The PDK used here is ASAP7 with modified .lib files: the timing, capacitance and power values were changed, while the .lef, .gds and wire RC files are unchanged. All results below are for the modified .lib, and differ from what the original PDK gives.

**src/rtl/serie_paralelo_frame.sv**
```systemverilog
// Serial-to-parallel deserialiser with frame resync, valid/ready output
// register and a sticky overrun flag.
module serie_paralelo_frame #(
  parameter int  BITS      = 8,
  parameter bit  MSB_FIRST = 1'b1,
  localparam int CW        = $clog2(BITS)
) (
  input  logic            clk,
  input  logic            reset,
  input  logic            serial_in,
  input  logic            bit_valid,
  input  logic            frame_start,
  input  logic            out_ready,
  input  logic            overrun_clr,
  output logic [BITS-1:0] parallel_out,
  output logic            out_valid,
  output logic            overrun,
  output logic [CW-1:0]   bit_count
);

  logic [BITS-1:0] sh, sh_next;
  logic [CW-1:0]   cnt, idx;
  logic            last, complete, accept;

  // Next shift value, effective bit index and completion/handshake qualifiers
  always_comb begin
    idx      = frame_start ? '0 : cnt;
    sh_next  = MSB_FIRST ? {sh[BITS-2:0], serial_in} : {serial_in, sh[BITS-1:1]};
    last     = (idx == CW'(BITS-1));
    complete = bit_valid & last;
    accept   = out_valid & out_ready;
  end

  assign bit_count = cnt;

  // Shift register, bit counter, output word, handshake and overrun state
  always_ff @(posedge clk) begin
    if (reset) begin
      sh           <= '0;
      cnt          <= '0;
      parallel_out <= '0;
      out_valid    <= 1'b0;
      overrun      <= 1'b0;
    end else begin
      if (bit_valid) begin
        sh  <= sh_next;
        cnt <= last ? '0 : idx + CW'(1);
      end
      // A completion always wins over an accept: the fresh word stays valid
      if (complete) begin
        parallel_out <= sh_next;
        out_valid    <= 1'b1;
      end else if (accept) begin
        out_valid    <= 1'b0;
      end
      // New overrun event takes priority over a clear in the same cycle
      if (complete && out_valid && !out_ready)
        overrun <= 1'b1;
      else if (overrun_clr)
        overrun <= 1'b0;
    end
  end

endmodule

```
**config.mk**
```make
export PLATFORM = asap7
export DESIGN_NAME = serie_paralelo_frame
export DESIGN_NICKNAME = d
export VERILOG_FILES = /design/src/rtl/serie_paralelo_frame.sv
export SDC_FILE = /design/constraint.sdc
export NUM_CORES = 1
export LEC_CHECK = 0
export BC_NLDM_LIB_FILES = /design/modified/asap7sc7p5t_AO_RVT_FF_nldm_211120.lib /design/modified/asap7sc7p5t_INVBUF_RVT_FF_nldm_220122.lib /design/modified/asap7sc7p5t_OA_RVT_FF_nldm_211120.lib /design/modified/asap7sc7p5t_SIMPLE_RVT_FF_nldm_211120.lib /design/modified/asap7sc7p5t_SEQ_RVT_FF_nldm_220123.lib
export BUFFER_PORTS_ARGS = -buffer_cell BUFx4_ASAP7_75t_R
export CORE_UTILIZATION = 53
export CORNER = BC
export DETAILED_ROUTE_END_ITERATION = 10
export HOLD_SLACK_MARGIN = 10.0
export PLACE_DENSITY = 0.84
export SLEW_MARGIN = 5
export SYNTH_ARGS = -nofsm -noshare
export SYNTH_HDL_FRONTEND = slang
export SYNTH_SLANG_ARGS = --single-unit
```
**constraint.sdc**
```tcl
# times in ps, capacitances in fF
create_clock -name clk -period 191 [get_ports clk]
set_input_delay 38.2 -clock clk [delete_from_list [all_inputs] [get_ports clk]]
set_output_delay 38.2 -clock clk [all_outputs]
set_load 1 [all_outputs]
```
**asap7_excerpts/config.mk**
```make
# Some lines of asap7/config.mk
# The design's config.mk overrides what is set with ?=.
export DONT_USE_CELLS          = *x1p*_ASAP7* *xp*_ASAP7*
export DONT_USE_CELLS          += SDF* ICG*
export MIN_ROUTING_LAYER       ?= M2
export MIN_CLK_ROUTING_LAYER   ?= M4
export MAX_ROUTING_LAYER       ?= M7
```
**asap7_excerpts/tech.lef**
```lef
# Some lines of asap7/lef/asap7_tech_1x_201209.lef
LAYER M1
  TYPE ROUTING ;
  DIRECTION VERTICAL ;
  PITCH 0.036 ;
  WIDTH 0.018 ;
END M1
LAYER M2
  TYPE ROUTING ;
  DIRECTION HORIZONTAL ;
  WIDTH 0.018 ;
  PITCH 0.045 0.036 ;
END M2
LAYER M3
  TYPE ROUTING ;
  DIRECTION VERTICAL ;
  PITCH 0.036 ;
  WIDTH 0.018 ;
END M3
LAYER M4
  TYPE ROUTING ;
  DIRECTION HORIZONTAL ;
  PITCH 0.048 ;
  WIDTH 0.024 ;
END M4
LAYER M5
  TYPE ROUTING ;
  DIRECTION VERTICAL ;
  PITCH 0.048 ;
  WIDTH 0.024 ;
END M5
LAYER M6
  TYPE ROUTING ;
  DIRECTION HORIZONTAL ;
  PITCH 0.064 ;
  WIDTH 0.032 ;
END M6
LAYER M7
  TYPE ROUTING ;
  DIRECTION VERTICAL ;
  PITCH 0.064 ;
  WIDTH 0.032 ;
  TYPE ROUTING ;
  DIRECTION VERTICAL ;
END M7
# Some lines of asap7/lef/asap7sc7p5t_28_R_1x_220121a.lef
SITE asap7sc7p5t
  CLASS CORE ;
  SIZE 0.054 BY 0.270 ;
END asap7sc7p5t
```
**asap7_excerpts/setRC.tcl**
```tcl
# Some lines of asap7/setRC.tcl
# Resistance in kohm and capacitance in fF, per um of wire. Final timing uses extracted values instead.
set_layer_rc -layer M2 -resistance 4.62311E-02 -capacitance 1.84542E-01
set_layer_rc -layer M3 -resistance 3.63251E-02 -capacitance 1.53955E-01
set_layer_rc -layer M4 -resistance 2.03083E-02 -capacitance 1.89434E-01
set_layer_rc -layer M5 -resistance 1.93005E-02 -capacitance 1.71593E-01
set_layer_rc -layer M6 -resistance 1.18619E-02 -capacitance 1.76146E-01
set_layer_rc -layer M7 -resistance 1.25311E-02 -capacitance 1.47030E-01
set_wire_rc -signal -resistance 3.23151E-02 -capacitance 1.73323E-01
set_wire_rc -clock -resistance 5.13971E-02 -capacitance 1.44549E-01
```
**asap7_excerpts/modified/cells.lib**
```liberty
/* Modified .lib (not the original ASAP7 values) */
/* Excerpt of the modified library that the flow read. Cells: for some kinds of gate, the type with
   the most total area after synthesis (run 1). Some cells of the worst setup path after layout (run
   1) are included. Delay tables are given for some arcs of that path, cut to the rows and columns
   near its slews and loads. Further tables are examples, with their first few index points only.
   Units and nominal conditions, the same in each file, are given once. Other cells, attributes and
   tables are omitted. */
/* /design/modified/asap7sc7p5t_AO_RVT_FF_nldm_211120.lib (modified) */
library (asap7sc7p5t_AO_RVT_FF_nldm_211120) {
  delay_model : table_lookup;
  capacitive_load_unit (1,ff);
  leakage_power_unit : "1pW";
  time_unit : "1ps";
  voltage_unit : "1V";
  input_threshold_pct_fall : 50;
  input_threshold_pct_rise : 50;
  nom_voltage : 0.77;
  output_threshold_pct_fall : 50;
  output_threshold_pct_rise : 50;
  slew_lower_threshold_pct_fall : 10;
  slew_lower_threshold_pct_rise : 10;
  slew_upper_threshold_pct_fall : 90;
  slew_upper_threshold_pct_rise : 90;
  lu_table_template (delay_template_7x7_x1) {
    variable_1 : input_net_transition;
    variable_2 : total_output_net_capacitance;
  }
  cell (AOI21x1_ASAP7_75t_R) {
    area : 0.11664;
    leakage_power () {
      value : 81.6005;
    }
    pin (Y) {
      direction : output;
      function : "(!A1 * !B) + (!A2 * !B)";
      timing () {
        related_pin : "A1";
        timing_sense : negative_unate;
        timing_type : combinational;
        cell_rise (delay_template_7x7_x1) {
          index_1 ("5, 10");
          index_2 ("0.36, 0.72");
          values ( \
            "5.55037, 6.51406", \
            "6.42477, 7.4961" \
          );
        }
      }
    }
    pin (A1) {
      direction : input;
      capacitance : 1.1902;
    }
    pin (A2) {
      direction : input;
      capacitance : 1.04618;
    }
    pin (B) {
      direction : input;
      capacitance : 1.19196;
    }
  }
}
/* /design/modified/asap7sc7p5t_INVBUF_RVT_FF_nldm_220122.lib (modified) */
library (asap7sc7p5t_INVBUF_RVT_FF_nldm_211120) {
  lu_table_template (delay_template_7x7_x1) {
    variable_1 : input_net_transition;
    variable_2 : total_output_net_capacitance;
  }
  power_lut_template (power_template_7x7_x1) {
    variable_1 : input_transition_time;
    variable_2 : total_output_net_capacitance;
  }
  cell (BUFx2_ASAP7_75t_R) {
    area : 0.0729;
    leakage_power () {
      value : 96.5462;
    }
    pin (Y) {
      direction : output;
      function : "A";
    }
    pin (A) {
      direction : input;
      capacitance : 0.605894;
    }
  }
  cell (BUFx4_ASAP7_75t_R) {
    area : 0.10206;
    pin (Y) {
      direction : output;
      function : "A";
      timing () {
        related_pin : "A";
        timing_sense : positive_unate;
        timing_type : combinational;
        cell_rise (delay_template_7x7_x1) {
          index_1 ("10, 20, 40");
          index_2 ("2.88, 5.76");
          values ( \
            "25.3408, 28.8913", \
            "29.3922, 32.8308", \
            "36.1248, 39.6188" \
          );
        }
      }
    }
    pin (A) {
      direction : input;
      capacitance : 0.611064;
    }
  }
  cell (INVx1_ASAP7_75t_R) {
    area : 0.04374;
    leakage_power () {
      value : 30.3331;
    }
    pin (Y) {
      direction : output;
      function : "!A";
      timing () {
        related_pin : "A";
        timing_sense : negative_unate;
        timing_type : combinational;
        cell_rise (delay_template_7x7_x1) {
          index_1 ("10, 20, 40, 80");
          index_2 ("1.44, 2.88");
          values ( \
            "12.3691, 17.7494", \
            "16.292, 22.6648", \
            "21.6945, 30.2314", \
            "29.3142, 40.694" \
          );
        }
      }
      internal_power () {
        related_pin : "A";
        rise_power (power_template_7x7_x1) {
          index_1 ("5, 10, 20");
          index_2 ("0.72, 1.44");
          values ( \
            "0.234171, 0.241175", \
            "0.225467, 0.229682", \
            "0.228507, 0.230154" \
          );
        }
      }
    }
    pin (A) {
      direction : input;
      capacitance : 0.642693;
    }
  }
}
/* /design/modified/asap7sc7p5t_OA_RVT_FF_nldm_211120.lib (modified) */
library (asap7sc7p5t_OA_RVT_FF_nldm_211120) {
  lu_table_template (delay_template_7x7_x1) {
    variable_1 : input_net_transition;
    variable_2 : total_output_net_capacitance;
  }
  power_lut_template (power_template_7x7_x1) {
    variable_1 : input_transition_time;
    variable_2 : total_output_net_capacitance;
  }
  cell (OA21x2_ASAP7_75t_R) {
    area : 0.10206;
    leakage_power () {
      value : 87.6108;
    }
    pin (Y) {
      direction : output;
      function : "(A1 * B) + (A2 * B)";
      timing () {
        related_pin : "A1";
        timing_sense : positive_unate;
        timing_type : combinational;
        cell_rise (delay_template_7x7_x1) {
          index_1 ("5, 10");
          index_2 ("1.44, 2.88, 5.76");
          values ( \
            "13.7287, 15.95, 19.7548", \
            "15.0115, 17.2333, 21.0352" \
          );
        }
      }
      internal_power () {
        related_pin : "B";
        when : "(!A1 * A2)";
        rise_power (power_template_7x7_x1) {
          index_1 ("5, 10");
          index_2 ("1.44, 2.88");
          values ( \
            "0.369237, 0.386324", \
            "0.359204, 0.375157" \
          );
        }
      }
    }
    pin (A1) {
      direction : input;
      capacitance : 0.451401;
    }
    pin (A2) {
      direction : input;
      capacitance : 0.473398;
    }
    pin (B) {
      direction : input;
      capacitance : 0.464514;
    }
  }
}
/* /design/modified/asap7sc7p5t_SIMPLE_RVT_FF_nldm_211120.lib (modified) */
library (asap7sc7p5t_SIMPLE_RVT_FF_nldm_250407) {
  lu_table_template (delay_template_7x7) {
    variable_1 : input_net_transition;
    variable_2 : total_output_net_capacitance;
  }
  cell (AND4x2_ASAP7_75t_R) {
    area : 0.11664;
    cell_leakage_power : 119.664;
    leakage_power () {
      value : 119.664;
    }
    pin (Y) {
      direction : output;
      function : "(A * B * C * D)";
      timing () {
        related_pin : "A";
        timing_sense : positive_unate;
        timing_type : combinational;
        cell_rise (delay_template_7x7) {
          index_1 ("5, 10, 20");
          index_2 ("1.44, 2.88");
          values ( \
            "27.1801, 30.9149", \
            "28.521, 32.2515", \
            "31.527, 35.2504" \
          );
        }
      }
    }
    pin (A) {
      direction : input;
      capacitance : 0.676553;
    }
    pin (B) {
      direction : input;
      capacitance : 0.632051;
    }
    pin (C) {
      direction : input;
      capacitance : 0.629708;
    }
    pin (D) {
      direction : input;
      capacitance : 0.647971;
    }
  }
  cell (NAND2x1_ASAP7_75t_R) {
    area : 0.08748;
    cell_leakage_power : 56.9578;
    leakage_power () {
      value : 56.9578;
    }
    pin (Y) {
      direction : output;
      function : "(!A) + (!B)";
      timing () {
        related_pin : "A";
        timing_sense : negative_unate;
        timing_type : combinational;
        cell_rise (delay_template_7x7) {
          index_1 ("5, 10, 20");
          index_2 ("0.72, 1.44, 2.88");
          values ( \
            "12.4855, 15.7091, 21.9754", \
            "15.1243, 18.3672, 24.6761", \
            "19.7938, 23.6523, 30.21" \
          );
        }
      }
    }
    pin (A) {
      direction : input;
      capacitance : 0.798445;
    }
    pin (B) {
      direction : input;
      capacitance : 0.799607;
    }
  }
  cell (NOR2x1_ASAP7_75t_R) {
    area : 0.08748;
    cell_leakage_power : 48.6253;
    leakage_power () {
      value : 48.6253;
    }
    pin (Y) {
      direction : output;
      function : "(!A * !B)";
      timing () {
        related_pin : "A";
        timing_sense : negative_unate;
        timing_type : combinational;
        cell_rise (delay_template_7x7) {
          index_1 ("5, 10");
          index_2 ("0.72, 1.44, 2.88");
          values ( \
            "9.6102, 12.2858, 17.519", \
            "11.3364, 14.0974, 19.3568" \
          );
        }
      }
    }
    pin (A) {
      direction : input;
      capacitance : 0.838869;
    }
    pin (B) {
      direction : input;
      capacitance : 0.850226;
    }
  }
  cell (OR5x1_ASAP7_75t_R) {
    area : 0.11664;
    cell_leakage_power : 70.1821;
    leakage_power () {
      value : 70.1821;
    }
    pin (Y) {
      direction : output;
      function : "(A) + (B) + (C) + (D) + (E)";
      timing () {
        related_pin : "A";
        timing_sense : positive_unate;
        timing_type : combinational;
        cell_rise (delay_template_7x7) {
          index_1 ("5, 10");
          index_2 ("0.72, 1.44, 2.88");
          values ( \
            "16.9903, 20.0259, 25.5346", \
            "19.1432, 22.1784, 27.7003" \
          );
        }
      }
    }
    pin (A) {
      direction : input;
      capacitance : 0.459545;
    }
    pin (B) {
      direction : input;
      capacitance : 0.423207;
    }
    pin (C) {
      direction : input;
      capacitance : 0.421584;
    }
    pin (D) {
      direction : input;
      capacitance : 0.421913;
    }
    pin (E) {
      direction : input;
      capacitance : 0.454936;
    }
  }
}
/* /design/modified/asap7sc7p5t_SEQ_RVT_FF_nldm_220123.lib (modified) */
library (asap7sc7p5t_SEQ_RVT_FF_nldm_220123) {
  lu_table_template (delay_template_7x7) {
    variable_1 : input_net_transition;
    variable_2 : total_output_net_capacitance;
  }
  power_lut_template (passive_power_template_7x1) {
    variable_1 : input_transition_time;
  }
  cell (DFFHQNx1_ASAP7_75t_R) {
    area : 0.2916;
    leakage_power () {
      value : 137.135;
    }
    pin (QN) {
      direction : output;
      function : "IQN";
      timing () {
        related_pin : "CLK";
        timing_sense : non_unate;
        timing_type : rising_edge;
        cell_fall (delay_template_7x7) {
          index_1 ("20, 40");
          index_2 ("1.44, 2.88, 5.76");
          values ( \
            "37.2308, 42.5986, 50.8401", \
            "40.8775, 46.2441, 54.4854" \
          );
        }
      }
    }
    pin (CLK) {
      direction : input;
      capacitance : 0.438488;
      internal_power () {
        when : "(!D * !QN)";
        fall_power (passive_power_template_7x1) {
          index_1 ("5, 10");
          values ( \
            "0.795632, 0.78921" \
          );
        }
      }
    }
    pin (D) {
      direction : input;
      capacitance : 0.521934;
    }
    ff (IQN,IQNN) {
      clocked_on : "CLK";
      next_state : "!D";
    }
  }
}
```
The following results are with the modified .lib, not the original.
=== After elaboration in Yosys (flattened, before gate mapping) ===
Cells that the tools add are included.
W data, S select, Z words.

* Bits in registers: 20
* Input bits: 7
* Word-level logic and storage cells: 20

* Add/subtract/negate cells: 1
* Eq/ne operators: 1
* Muxes and demuxes: 6
* Bitwise operators: 2
* Reduce and logical (&&, ||, !) cells: 5

{| class="wikitable"
|+ Operator list
! kind !! number
|-
| $mux W3 || 2
|-
| $mux W1 || 4
|-
| $reduce_bool A2 Y1 || 2
|-
| $add A3 B1 Y3 const B || 1
|-
| $eq A3 B3 Y1 const B || 1
|-
| $and A1 B1 Y1 || 2
|-
| $logic_and A1 B1 Y1 || 2
|-
| $logic_not A1 Y1 || 1
|}

=== Longest topological paths before layout ===
Gate-level depths: netlist (run 1).

* Depth in word-level cells: 6
* Depth in mapped cells: 5
* Depth with buffers taken out: 4

=== Worst setup path after synthesis (run 1) ===
Ideal clock, no wire load.

* Kind: reg-to-reg
* Start: register cnt[1] (netlist: bit_count[1])
* End: register overrun
* Setup time: 13.9 ps
* Arrival: 131.5 ps
* Required time: 177.1 ps
* Setup slack: 45.6 ps
* Stages on the path, launching flop included: 5
* Path buffers: 0
* Period minus slack after synthesis: 145.4 ps
* Cells stage by stage: DFFHQNx1 INVx1 AND4x2 AND2x2 OA21x2

* Cells in the longest elaborated chain, start to end: 6

{| class="wikitable"
|+ Ends and longest elaborated chain
! what !! RTL line !! source
|-
| start, declared || 22 || <nowiki>logic [CW-1:0] cnt, idx;</nowiki>
|-
| start signal, assigned || 47 || <nowiki>cnt <= last ? '0 : idx + CW'(1);</nowiki>
|-
| $mux W3 (*) || 27 || <nowiki>idx = frame_start ? '0 : cnt;</nowiki>
|-
| $eq A3 B3 Y1 (*) || 29 || <nowiki>last = (idx == CW'(BITS-1));</nowiki>
|-
| $and A1 B1 Y1 (*) || 30 || <nowiki>complete = bit_valid & last;</nowiki>
|-
| $logic_and A1 B1 Y1 (*) (2 in a row) || 57 || <nowiki>if (complete && out_valid && !out_ready)</nowiki>
|-
| $mux W1 / $reduce_bool A2 Y1 (equally long branches) || -- ||
|-
| end signal, assigned || 43 || <nowiki>overrun <= 1'b0;</nowiki>
|-
| end signal, assigned || 58 || <nowiki>overrun <= 1'b1;</nowiki>
|-
| end signal, assigned || 60 || <nowiki>overrun <= 1'b0;</nowiki>
|-
| end, declared || 17 || <nowiki>output logic overrun,</nowiki>
|}

Every way passes the cells marked *; elsewhere a longest branch is shown, timed or not.
A chain may end at the register's enable or synchronous reset.

=== Final worst setup path (run 1) ===
* Start: register cnt[1] (netlist: bit_count[1])
* End: output port bit_count[1]

{| class="wikitable"
|+ RTL lines
! what !! RTL line !! source
|-
| end, declared || 18 || <nowiki>output logic [CW-1:0] bit_count</nowiki>
|}

No word-level cell between the ends.

=== Use of the excerpt's cells after synthesis (run 1) ===
{| class="wikitable"
|+ Cells by type
! cell type !! number !! total area (µm²)
|-
| DFFHQNx1 || 20 || 5.832
|-
| OA21x2 || 14 || 1.429
|-
| INVx1 || 17 || 0.744
|-
| BUFx2 || 10 || 0.729
|-
| NAND2x1 || 8 || 0.700
|-
| NOR2x1 || 6 || 0.525
|-
| AOI21x1 || 3 || 0.350
|-
| OR5x1 || 2 || 0.233
|-
| AND4x2 || 1 || 0.117
|-
| types not in the excerpt (8) || 18 || 1.822
|-
| total || 99 || 12.480
|}

=== Cell delays on the worst setup path of the routed design (run 1) ===
With extracted wires. A load is pins plus wire; the timer also models wire resistance, so a delay can differ from the table's value at that load.

* Kind: reg-to-output
* Clock arrival at the launching flip-flop: 44.4 ps

{| class="wikitable"
|+ Arcs
! cell type !! timing arc !! edge in and out !! input wire delay (ps) !! input transition (ps) !! fanout !! output load (fF) !! arc delay (ps)
|-
| DFFHQNx1 || CLK -> QN || rise -> fall || 0.0 || 29.6 || 6 || 4.54 || 48.9
|-
| INVx1 || A -> Y || fall -> rise || 0.4 || 32.0 || 2 || 1.50 || 19.8
|-
| BUFx4 || A -> Y || rise -> rise || 0.1 || 24.0 || 1 || 1.13 || 28.6
|}

* Arrival: 142.2 ps
* Required time: 152.8 ps
* Setup slack: 10.6 ps

The following results are with the modified .lib, not the original.
==> results.json, run 1 <==
{
  "status": "finished, final reports clean",
  "grt_use_total": 0.0524,
  "die-width_um": 6.85,
  "grt_pass1_wl_um": 318,
  "synth_top_area_cell": "DFFHQNx1",
  "r2r-end": "parallel_out[5]",
  "cts_tree": "built",
  "synth_cells": 99,
  "yosysSeqAreaShare": 0.467,
  "final_area_um2": 15.0,
  "ios": 20,
  "synth.top_cell.area_share": 0.467,
  "syn-cell-area_um2": 12.5,
  "die_y_um": 6.85,
  "endpoint": "bit_count[1]",
  "synth_seq_cells": 20,
  "cts_resized": 0,
  "report.final.slew_viol_count": 0,
  "cp-start-kind": "flop",
  "yosysWarningCount": 1,
  "wl_per_cell_um": 1.29,
  "r2r_cells": 3,
  "grt-ovfl-total": 0,
  "clk_latency_ps": 44,
  "finalCritPeriodShare": 0.945,
  "rsz0062_at_grt": "false",
  "n_antenna_cell": 0,
  "cp_cell_sequence": "INVx1 -> BUFx4",
  "crit_required_ps": 153,
  "dr.pass1.iters": 3,
  "dpl_worst_slack_ps": 8.70,
  "drt-initial-drc-count": 16,
  "antenna_left": 0,
  "path_depth": 2,
  "regToRegSetupSlack_ps": 33,
  "vias_per_cell": 5.49,
  "route.vias.total": 801,
  "gp_congestion": 0.486,
  "fin_crit_ps": 180,
  "endpoint_kind": "output port",
  "drc": 0,
  "cp_max_fo": 6,
  "irDropWorstVdd_mv": 5.50,
  "critPathLaunch": "bit_count[1]",
  "drv_cap": 0,
  "critical_path.max_stage_delay_ps": 49,
  "path_buf_inv": 2,
  "critical_path_class": "reg -> out",
  "finalHoldViolCount": 0,
  "post_cts_hold_buffer_count": 0,
  "cts_max_level": 1,
  "fp.dieArea_um2": 46.9,
  "final_nets": 120,
  "grt_max_degree": 17,
  "cts_setup_buffers": 0,
  "numCtsBuffers": 3,
  "synth_fp_nets": 106,
  "cp_top_family": "flip-flops",
  "setup_slack_ps": 10.6,
  "synth_area_leaders": "DFFHQNx1 (47%), OA21x2 (11%), OA211x2 (8.4%)",
  "slowest_stage": "DFFHQNx1",
  "slew_headroom": 0.761,
  "clkTransAtPathRegs_ps": 30,
  "io_buffer_count": 19,
  "final_cells": 146,
  "hp-class": "in -> reg",
  "p_leak_uw": 0.00853,
  "setup-violations-final": 0,
  "grt_pass1_vias": 752,
  "regToRegStartpoint": "bit_count[1]",
  "avgSynthCellArea_um2": 0.126,
  "post_dp_cell_area_um2": 14.7,
  "async_reset_ff_frac": 0,
  "initial_utilization": 0.566,
  "drive_above_1_share": 0.455,
  "core_area_um2": 22.1,
  "fmax_mhz": 5540,
  "crit_arrival_ps": 142,
  "area_growth_pct": 20.0,
  "synth_flop_cell": "DFFHQNx1",
  "cts_buffer_depth": 2,
  "powerDensity_nw_per_um2": 19500,
  "root_buffer": "BUFx2",
  "synthDistinctLibCells": 17,
  "cts_sinks": 20,
  "hpwl_um": 144,
  "finalClockSkew_ps": 2.79,
  "final.setup.tns_ps": 0,
  "rows": 17,
  "drt_wl_total_um": 189,
  "dp.cells": 142,
  "fin_util": 0.679,
  "worstMarginPinSlew_ps": 76.6
}
==> registers in the layout (all words and copies together), names as in the netlist <==
register      cells
parallel_out      8
sh                7
bit_count         3
out_valid         1
overrun           1
==> cell usage after synthesis, types with 2 or more instances <==
cell type,instances
AO21x1,3
AOI21x1,3
BUFx2,10
DFFHQNx1,20
INVx1,17
NAND2x1,8
NOR2x1,6
OA211x2,9
OA21x2,14
OR5x1,2
==> through the flow <==
step | total power, uW | hold WS [ps]
final | 293 | 15.3
after global routing | 299 | 15.6
after CTS | 294 | 15.2
after detailed placement | 222 | 33.2
after global placement | 222 | 32.8
after floorplan | 216 | 31.8
==> logic make-up after synthesis <==
logic type             count (synthesis)  synth area share
buffers and inverters                 30             0.138
AO/OA/AOI/OAI                         29             0.248
flip-flops                            20             0.467
AND/OR/NAND/NOR                       20             0.147
==> power by group <==
part	internal, uW	leakage (uW)	switching, uW
combinational	23.9	0.00537	11.6
sequential	176	0.00297	3.54
clock	31.4	0.000190	45.8
total	232	0.00853	60.9
==> layout make-up <==
type	count	area, um2
timing repair buffer	20	2.03
sequential	20	5.83
fill	122	7.09
inverter	19	0.904
clock buffer	3	0.219
multi-input combinational	49	4.93
clock inverter	1	0.0729
tap	34	0.991
==> placed cells by master (no fill, tap or decap), types with 2 or more instances in the layout <==
| master | instances |
|---|---|
| DFFHQNx1 | 20 |
| BUFx4 | 19 |
| INVx1 | 17 |
| OA21x2 | 14 |
| OA211x2 | 9 |
| NAND2x1 | 8 |
| NOR2x1 | 6 |
| AO21x1 | 3 |
| AOI21x1 | 3 |
| BUFx2 | 3 |
| OR5x1 | 2 |
==> routing by layer <==
| metal | global-route usage | routed length, um |
|---|---|---|
| M7 | 0 | 0 |
| M6 | 0 | 0 |
| M5 | 0.0306 | 10 |
| M4 | 0.0163 | 10 |
| M3 | 0.0982 | 86 |
| M2 | 0.112 | 82 |
==> worst min path at each step <==
stage               startpoint              end  slack, ps  depth (start not counted)
2_1_floorplan  parallel_out[1]  parallel_out[1]         32                          1
3_3_place_gp   parallel_out[7]  parallel_out[7]         33                          1
3_5_place_dp   parallel_out[1]  parallel_out[1]         33                          1
4_1_cts                  reset     bit_count[2]         15                          2
5_1_grt                  reset     bit_count[2]         16                          2
6_report                 reset     bit_count[2]         15                          2
Power figures use the tool's default switching activity.
==> run 2: changes to the inputs <==
- ABC_AREA: not set -> 1
- CORE_UTILIZATION: 53 -> 54
- GPL_ROUTABILITY_DRIVEN: not set -> 0
- PLACE_DENSITY: 0.84 -> 0.85
The following results are with the modified .lib, not the original.
==> run 2 against run 1 <==
Against the previous run:
- critical path depth is the same
- synthesized area increased by 10%
- design area increased by 12%
- register-to-register slack improved by 4 ps
- cell count is 7.5% higher
- largest cell class is now multi-input gates
- via count up 8.5%
- synthesized cell count up 2.0%
- worst hold slack improved by 2.7 ps
- core utilization increased by 0.76 points
- power shrank 2.0%
==> results.json, run 2 <==
{
  "rsz0062_at_grt": "false",
  "layout_commonest_cell": "INVx1",
  "clkTransAtPathRegs_ps": 27,
  "cts_setup_buffers": 0,
  "path_buf_inv": 2,
  "grt-ovfl-total": 0,
  "wl_m3_um": 85,
  "post_cts_hold_buffer_count": 0,
  "setup-violations-final": 0,
  "grt_pass1_vias": 837,
  "critical_path_class": "reg -> out",
  "ios": 20,
  "top_register": "parallel_out",
  "route.vias.total": 869,
  "final.setup.tns_ps": 0,
  "grt_max_degree": 20,
  "synth_cells": 101,
  "p_sw_frac": 0.205,
  "largest_register_ffs": 8,
  "area_growth_pct": 21.6,
  "cp_top_family": "flip-flops",
  "switchingPower_uw": 58.7,
  "yosysWarningCount": 1,
  "irDropWorstVdd_mv": 7.39,
  "worstMarginPinSlew_ps": 94.9,
  "avgSynthCellArea_um2": 0.136,
  "synth_fp_nets": 108,
  "p_leak_uw": 0.00896,
  "drv_cap": 0,
  "final_cell_mix": "INVx1 (22), DFFHQNx1 (20), BUFx4 (19)",
  "critical_path.max_stage_delay_ps": 50,
  "finalHoldViolCount": 0,
  "clkPwrFrac": 0.237,
  "synth.top_cell.area_share": 0.423,
  "drt-m2-wl_um": 78,
  "io_buffer_count": 19,
  "synth_area_leaders": "DFFHQNx1 (42%), OA21x2 (11%), AOI21x1 (9.3%)",
  "cts_sinks": 20,
  "synth_most_common_cell": "INVx1",
  "rows": 18,
  "grt_pass1_wl_um": 335,
  "cts_tree": "built",
  "crit_required_ps": 153,
  "async_reset_ff_frac": 0,
  "power_uw": 287,
  "drive_above_1_share": 0.364,
  "dr.pass1.iters": 2,
  "core_area_um2": 24.4,
  "initial_utilization": 0.565,
  "grt_use_total": 0.0519,
  "fin_crit_ps": 179,
  "hpwl_um": 146,
  "fmax_mhz": 5570,
  "root_buffer": "BUFx2",
  "cts_max_level": 1,
  "synthDistinctLibCells": 16,
  "finalClockSkew_ps": 2.46,
  "cts_buffer_depth": 2,
  "syn-cell-area_um2": 13.8,
  "slew_headroom": 0.703,
  "wl_per_cell_um": 1.20,
  "internal_power_uw": 228,
  "synth_top_area_cell": "DFFHQNx1",
  "final_nets": 130,
  "die_y_um": 7.05,
  "m4_wirelength_um": 13,
  "cp_max_fo": 5,
  "numCtsBuffers": 3,
  "report.final.slew_viol_count": 0,
  "endpoint_kind": "output port",
  "hp-class": "in -> reg",
  "powerDensity_nw_per_um2": 17100,
  "slowest_stage": "DFFHQNx1",
  "synth_seq_cells": 20,
  "combPwrFrac": 0.139,
  "synth_flop_cell": "DFFHQNx1",
  "p_seq_frac": 0.624,
  "clk_latency_ps": 43,
  "synthTopCellsByCount": "INVx1 (22), DFFHQNx1 (20), OA21x2 (15)",
  "drc": 0,
  "yosysSeqAreaShare": 0.423,
  "die-width_um": 7.05,
  "cp_cell_sequence": "INVx1 -> BUFx4",
  "cts_resized": 0,
  "finalCritPeriodShare": 0.940,
  "status": "finished, final reports clean",
  "drt_wl_total_um": 188,
  "crit_arrival_ps": 141,
  "vias_per_cell": 5.54,
  "cp-start-kind": "flop",
  "drt-initial-drc-count": 9,
  "fp.dieArea_um2": 49.7,
  "n_antenna_cell": 0,
  "antenna_left": 0
}
==> run 2: layout make-up <==
| class | count | area (um2) |
|---|---|---|
| clock buffers | 3 | 0.219 |
| repair buffers | 21 | 2.11 |
| multi-input cells | 54 | 6.49 |
| well taps | 36 | 1.05 |
| inverters | 23 | 1.05 |
| flip-flops and latches | 20 | 5.83 |
| fillers | 128 | 7.65 |
==> run 2: layer usage <==
layer	vias up	part of all wire	global-route usage
M1	365	-	-
M2	438	0.41	0.116
M3	48	0.45	0.0925
M4	18	0.069	0.0200
M5	0	0.053	0.0290
M6	0	0	0
M7	-	0	0
==> run 2: logic make-up (layout without fill, tap and decap cells) <==
kind of cell	Yosys count	count (layout)	share of synthesized area
AO/OA/AOI/OAI	39	39	0.299
buffers and inverters	27	47	0.106
flip-flops	20	20	0.423
AND/OR/NAND/NOR	15	15	0.171
==> run 2: power by group through the flow <==
stage                     clock, uW  combinational [uW]  sequential [uW]
after floorplan                   0                28.9              186
after global placement            0                39.6              186
after detailed placement          0                39.9              186
after CTS                      69.3                40.0              179
after global routing           74.0                41.3              179
final                          67.9                39.9              179
==> run 2: stage by stage <==
stage / hold slack (ps) / utilization / worst slack (ps) / instance area, um2 / cells
final: 18.0 / 0.686 / 11.5 / 16.8 / 157
after floorplan: 34.0 / - / 42.0 / 13.8 / 101
after detailed placement: 41.7 / 0.677 / 11.4 / 16.5 / 154
after global routing: 15.1 / 0.686 / 4.35 / 16.8 / 157
after CTS: 17.1 / 0.686 / 10.2 / 16.8 / 157
after global placement: 41.3 / 0.677 / 13.5 / 16.5 / 154
==> run 2: final timing paths <==
check                   from              end  slack [ps]  cells after the start
min                serial_in            sh[0]          18                      2
max reg2reg     bit_count[0]  parallel_out[6]          37                      3
min reg2reg  parallel_out[0]  parallel_out[0]          42                      2
max             bit_count[0]     bit_count[0]          12                      2
==> run 2: worst reg2reg max path, stage by stage, from the launching register on <==
cell and delay (ps):
DFFHQNx1 51, NOR3x2 52, NAND3x1 42, AOI21x1 9
==> run 3: changes to the inputs <==
- CORE_UTILIZATION: 54 -> 57
- PLACE_DENSITY: 0.85 -> 0.89
- clock period: 191 -> 210 ps (I/O delays scaled with it)
The following results are with the modified .lib, not the original.
==> run 3 against run 2 <==
Against the previous run:
- global-route usage is 0.41 points higher
- core utilization is 5.8 points higher
- register-to-register slack better by 17 ps
- combinational power is 11% lower
- clock-buffer cell count stayed put
- power is 9.4% lower
- worst hold slack better by 3.5 ps
- critical path type unchanged
==> results.json, run 3 (same netlist as run 2, synthesis figures left out) <==
{
  "status": "finished, final reports clean",
  "hp-class": "in -> reg",
  "vias_per_cell": 5.48,
  "finalHoldViolCount": 0,
  "top_register": "parallel_out",
  "dpl_worst_slack_ps": 18.5,
  "rsz0062_at_grt": "false",
  "numCtsBuffers": 3,
  "clk_latency_ps": 43,
  "crit_arrival_ps": 143,
  "dr.pass1.iters": 2,
  "hold_depth": 2,
  "die_y_um": 6.92,
  "worstMarginPinSlew_ps": 96.5,
  "route.vias.total": 844,
  "core_area_um2": 22.3,
  "final.setup.tns_ps": 0,
  "setup_slack_ps": 25.3,
  "crit_required_ps": 168,
  "root_buffer": "BUFx2",
  "cts_resized": 0,
  "finalClockSkew_ps": 2.54,
  "report.final.slew_viol_count": 0,
  "cp_max_fo": 5,
  "area_growth_pct": 20.5,
  "fill_cells": 118,
  "r2r-end": "parallel_out[5]",
  "cts_sinks": 20,
  "drt-initial-drc-count": 10,
  "irDropWorstVdd_mv": 5.18,
  "drv_cap": 0,
  "die-width_um": 6.92,
  "grt-ovfl-total": 0,
  "drc": 0,
  "r2r_cells": 3,
  "grt_use_total": 0.0560,
  "rows": 17,
  "cts_max_level": 1,
  "setup-violations-final": 0,
  "cts_setup_buffers": 0,
  "n_antenna_cell": 0,
  "io_buffer_count": 19,
  "slew_headroom": 0.698,
  "wl_per_cell_um": 1.28,
  "hold_path_startpoint": "serial_in",
  "combPwrFrac": 0.137,
  "layout_commonest_cell": "INVx1",
  "switchingPower_uw": 53.0,
  "hold-path-endpoint": "sh[0]",
  "drt_wl_total_um": 197,
  "grt_pass1_wl_um": 351,
  "p_seq_frac": 0.627,
  "fmax_mhz": 5410,
  "hpwl_um": 159,
  "endpoint_kind": "output port",
  "finalCritPeriodShare": 0.880,
  "internal_power_uw": 207,
  "regToRegStartpoint": "bit_count[0]",
  "initial_utilization": 0.618,
  "fp.dieArea_um2": 47.8,
  "drive_above_1_share": 0.358,
  "regToRegSetupSlack_ps": 54,
  "grt_pass1_vias": 855,
  "antenna_left": 0,
  "cts_buffer_depth": 2,
  "p_sw_frac": 0.204,
  "final_cell_mix": "INVx1 (22), DFFHQNx1 (20), BUFx4 (19)",
  "final_nets": 129,
  "ios": 20,
  "fin_crit_ps": 185,
  "cts_tree": "built",
  "largest_register_ffs": 8,
  "p_leak_uw": 0.00889,
  "post_cts_hold_buffer_count": 0,
  "clkTransAtPathRegs_ps": 26,
  "clkPwrFrac": 0.236,
  "critical_path_class": "reg -> out",
  "grt_max_degree": 20,
  "cp-start-kind": "flop",
  "powerDensity_nw_per_um2": 15600
}
-- run 3: changes by cell type in the layout (fill, tap and decap cells not counted), sizes merged --
cell	delta
BUF	-1
-- run 3: cell type report --
cell class                      count  area (um2)  share of cell area
Inverter                           23        1.05              0.0632
Sequential cell                    20        5.83               0.351
Tap cell                           34       0.991              0.0597
Multi-Input combinational cell     54        6.49               0.391
Clock buffer                        3       0.219              0.0132
Timing Repair Buffer               20        2.03               0.122
-- run 3: metrics by stage --
stage	hold slack, ps	power [uW]	utilization	area (um2)	instances
floorplan	37.8	195	-	13.8	101
global placement	41.3	204	0.735	16.4	151
CTS	21.1	260	0.744	16.6	154
global route	19.1	267	0.744	16.6	154
detailed placement	41.6	205	0.735	16.4	151
finish	21.5	260	0.744	16.6	154
-- run 3: per-layer routing --
layer | routed length [um] | GRT usage | vias to the layer above
M6 | 0 | 0 | 0
M5 | 8 | 0.0263 | 0
M4 | 10 | 0.0197 | 13
M2 | 76 | 0.114 | 435
M3 | 102 | 0.113 | 33
M7 | 0 | 0 | -
M1 | - | - | 363
-- run 3: worst max-delay path by stage --
stage,from,to,slack [ps]
after floorplan,bit_count[0],parallel_out[0],61
after global placement,bit_valid,parallel_out[6],20
after detailed placement,bit_valid,parallel_out[1],18
after CTS,bit_count[0],bit_count[0],25
after global routing,bit_count[0],bit_count[0],20
final,bit_count[0],bit_count[0],25
-- run 3: worst max-delay path: stages (launching register included) --
cell and delay, ps:
DFFHQNx1 51, INVx1 20, BUFx4 29
-- run 3: power groups by stage --
stage / sequential, uW / combinational (uW) / clock [uW]
after floorplan: 169 / 26.3 / 0
after global placement: 169 / 35.3 / 0
after detailed placement: 169 / 35.7 / 0
after CTS: 163 / 35.8 / 61.7
after global routing: 163 / 37.0 / 66.4
final: 163 / 35.7 / 61.2
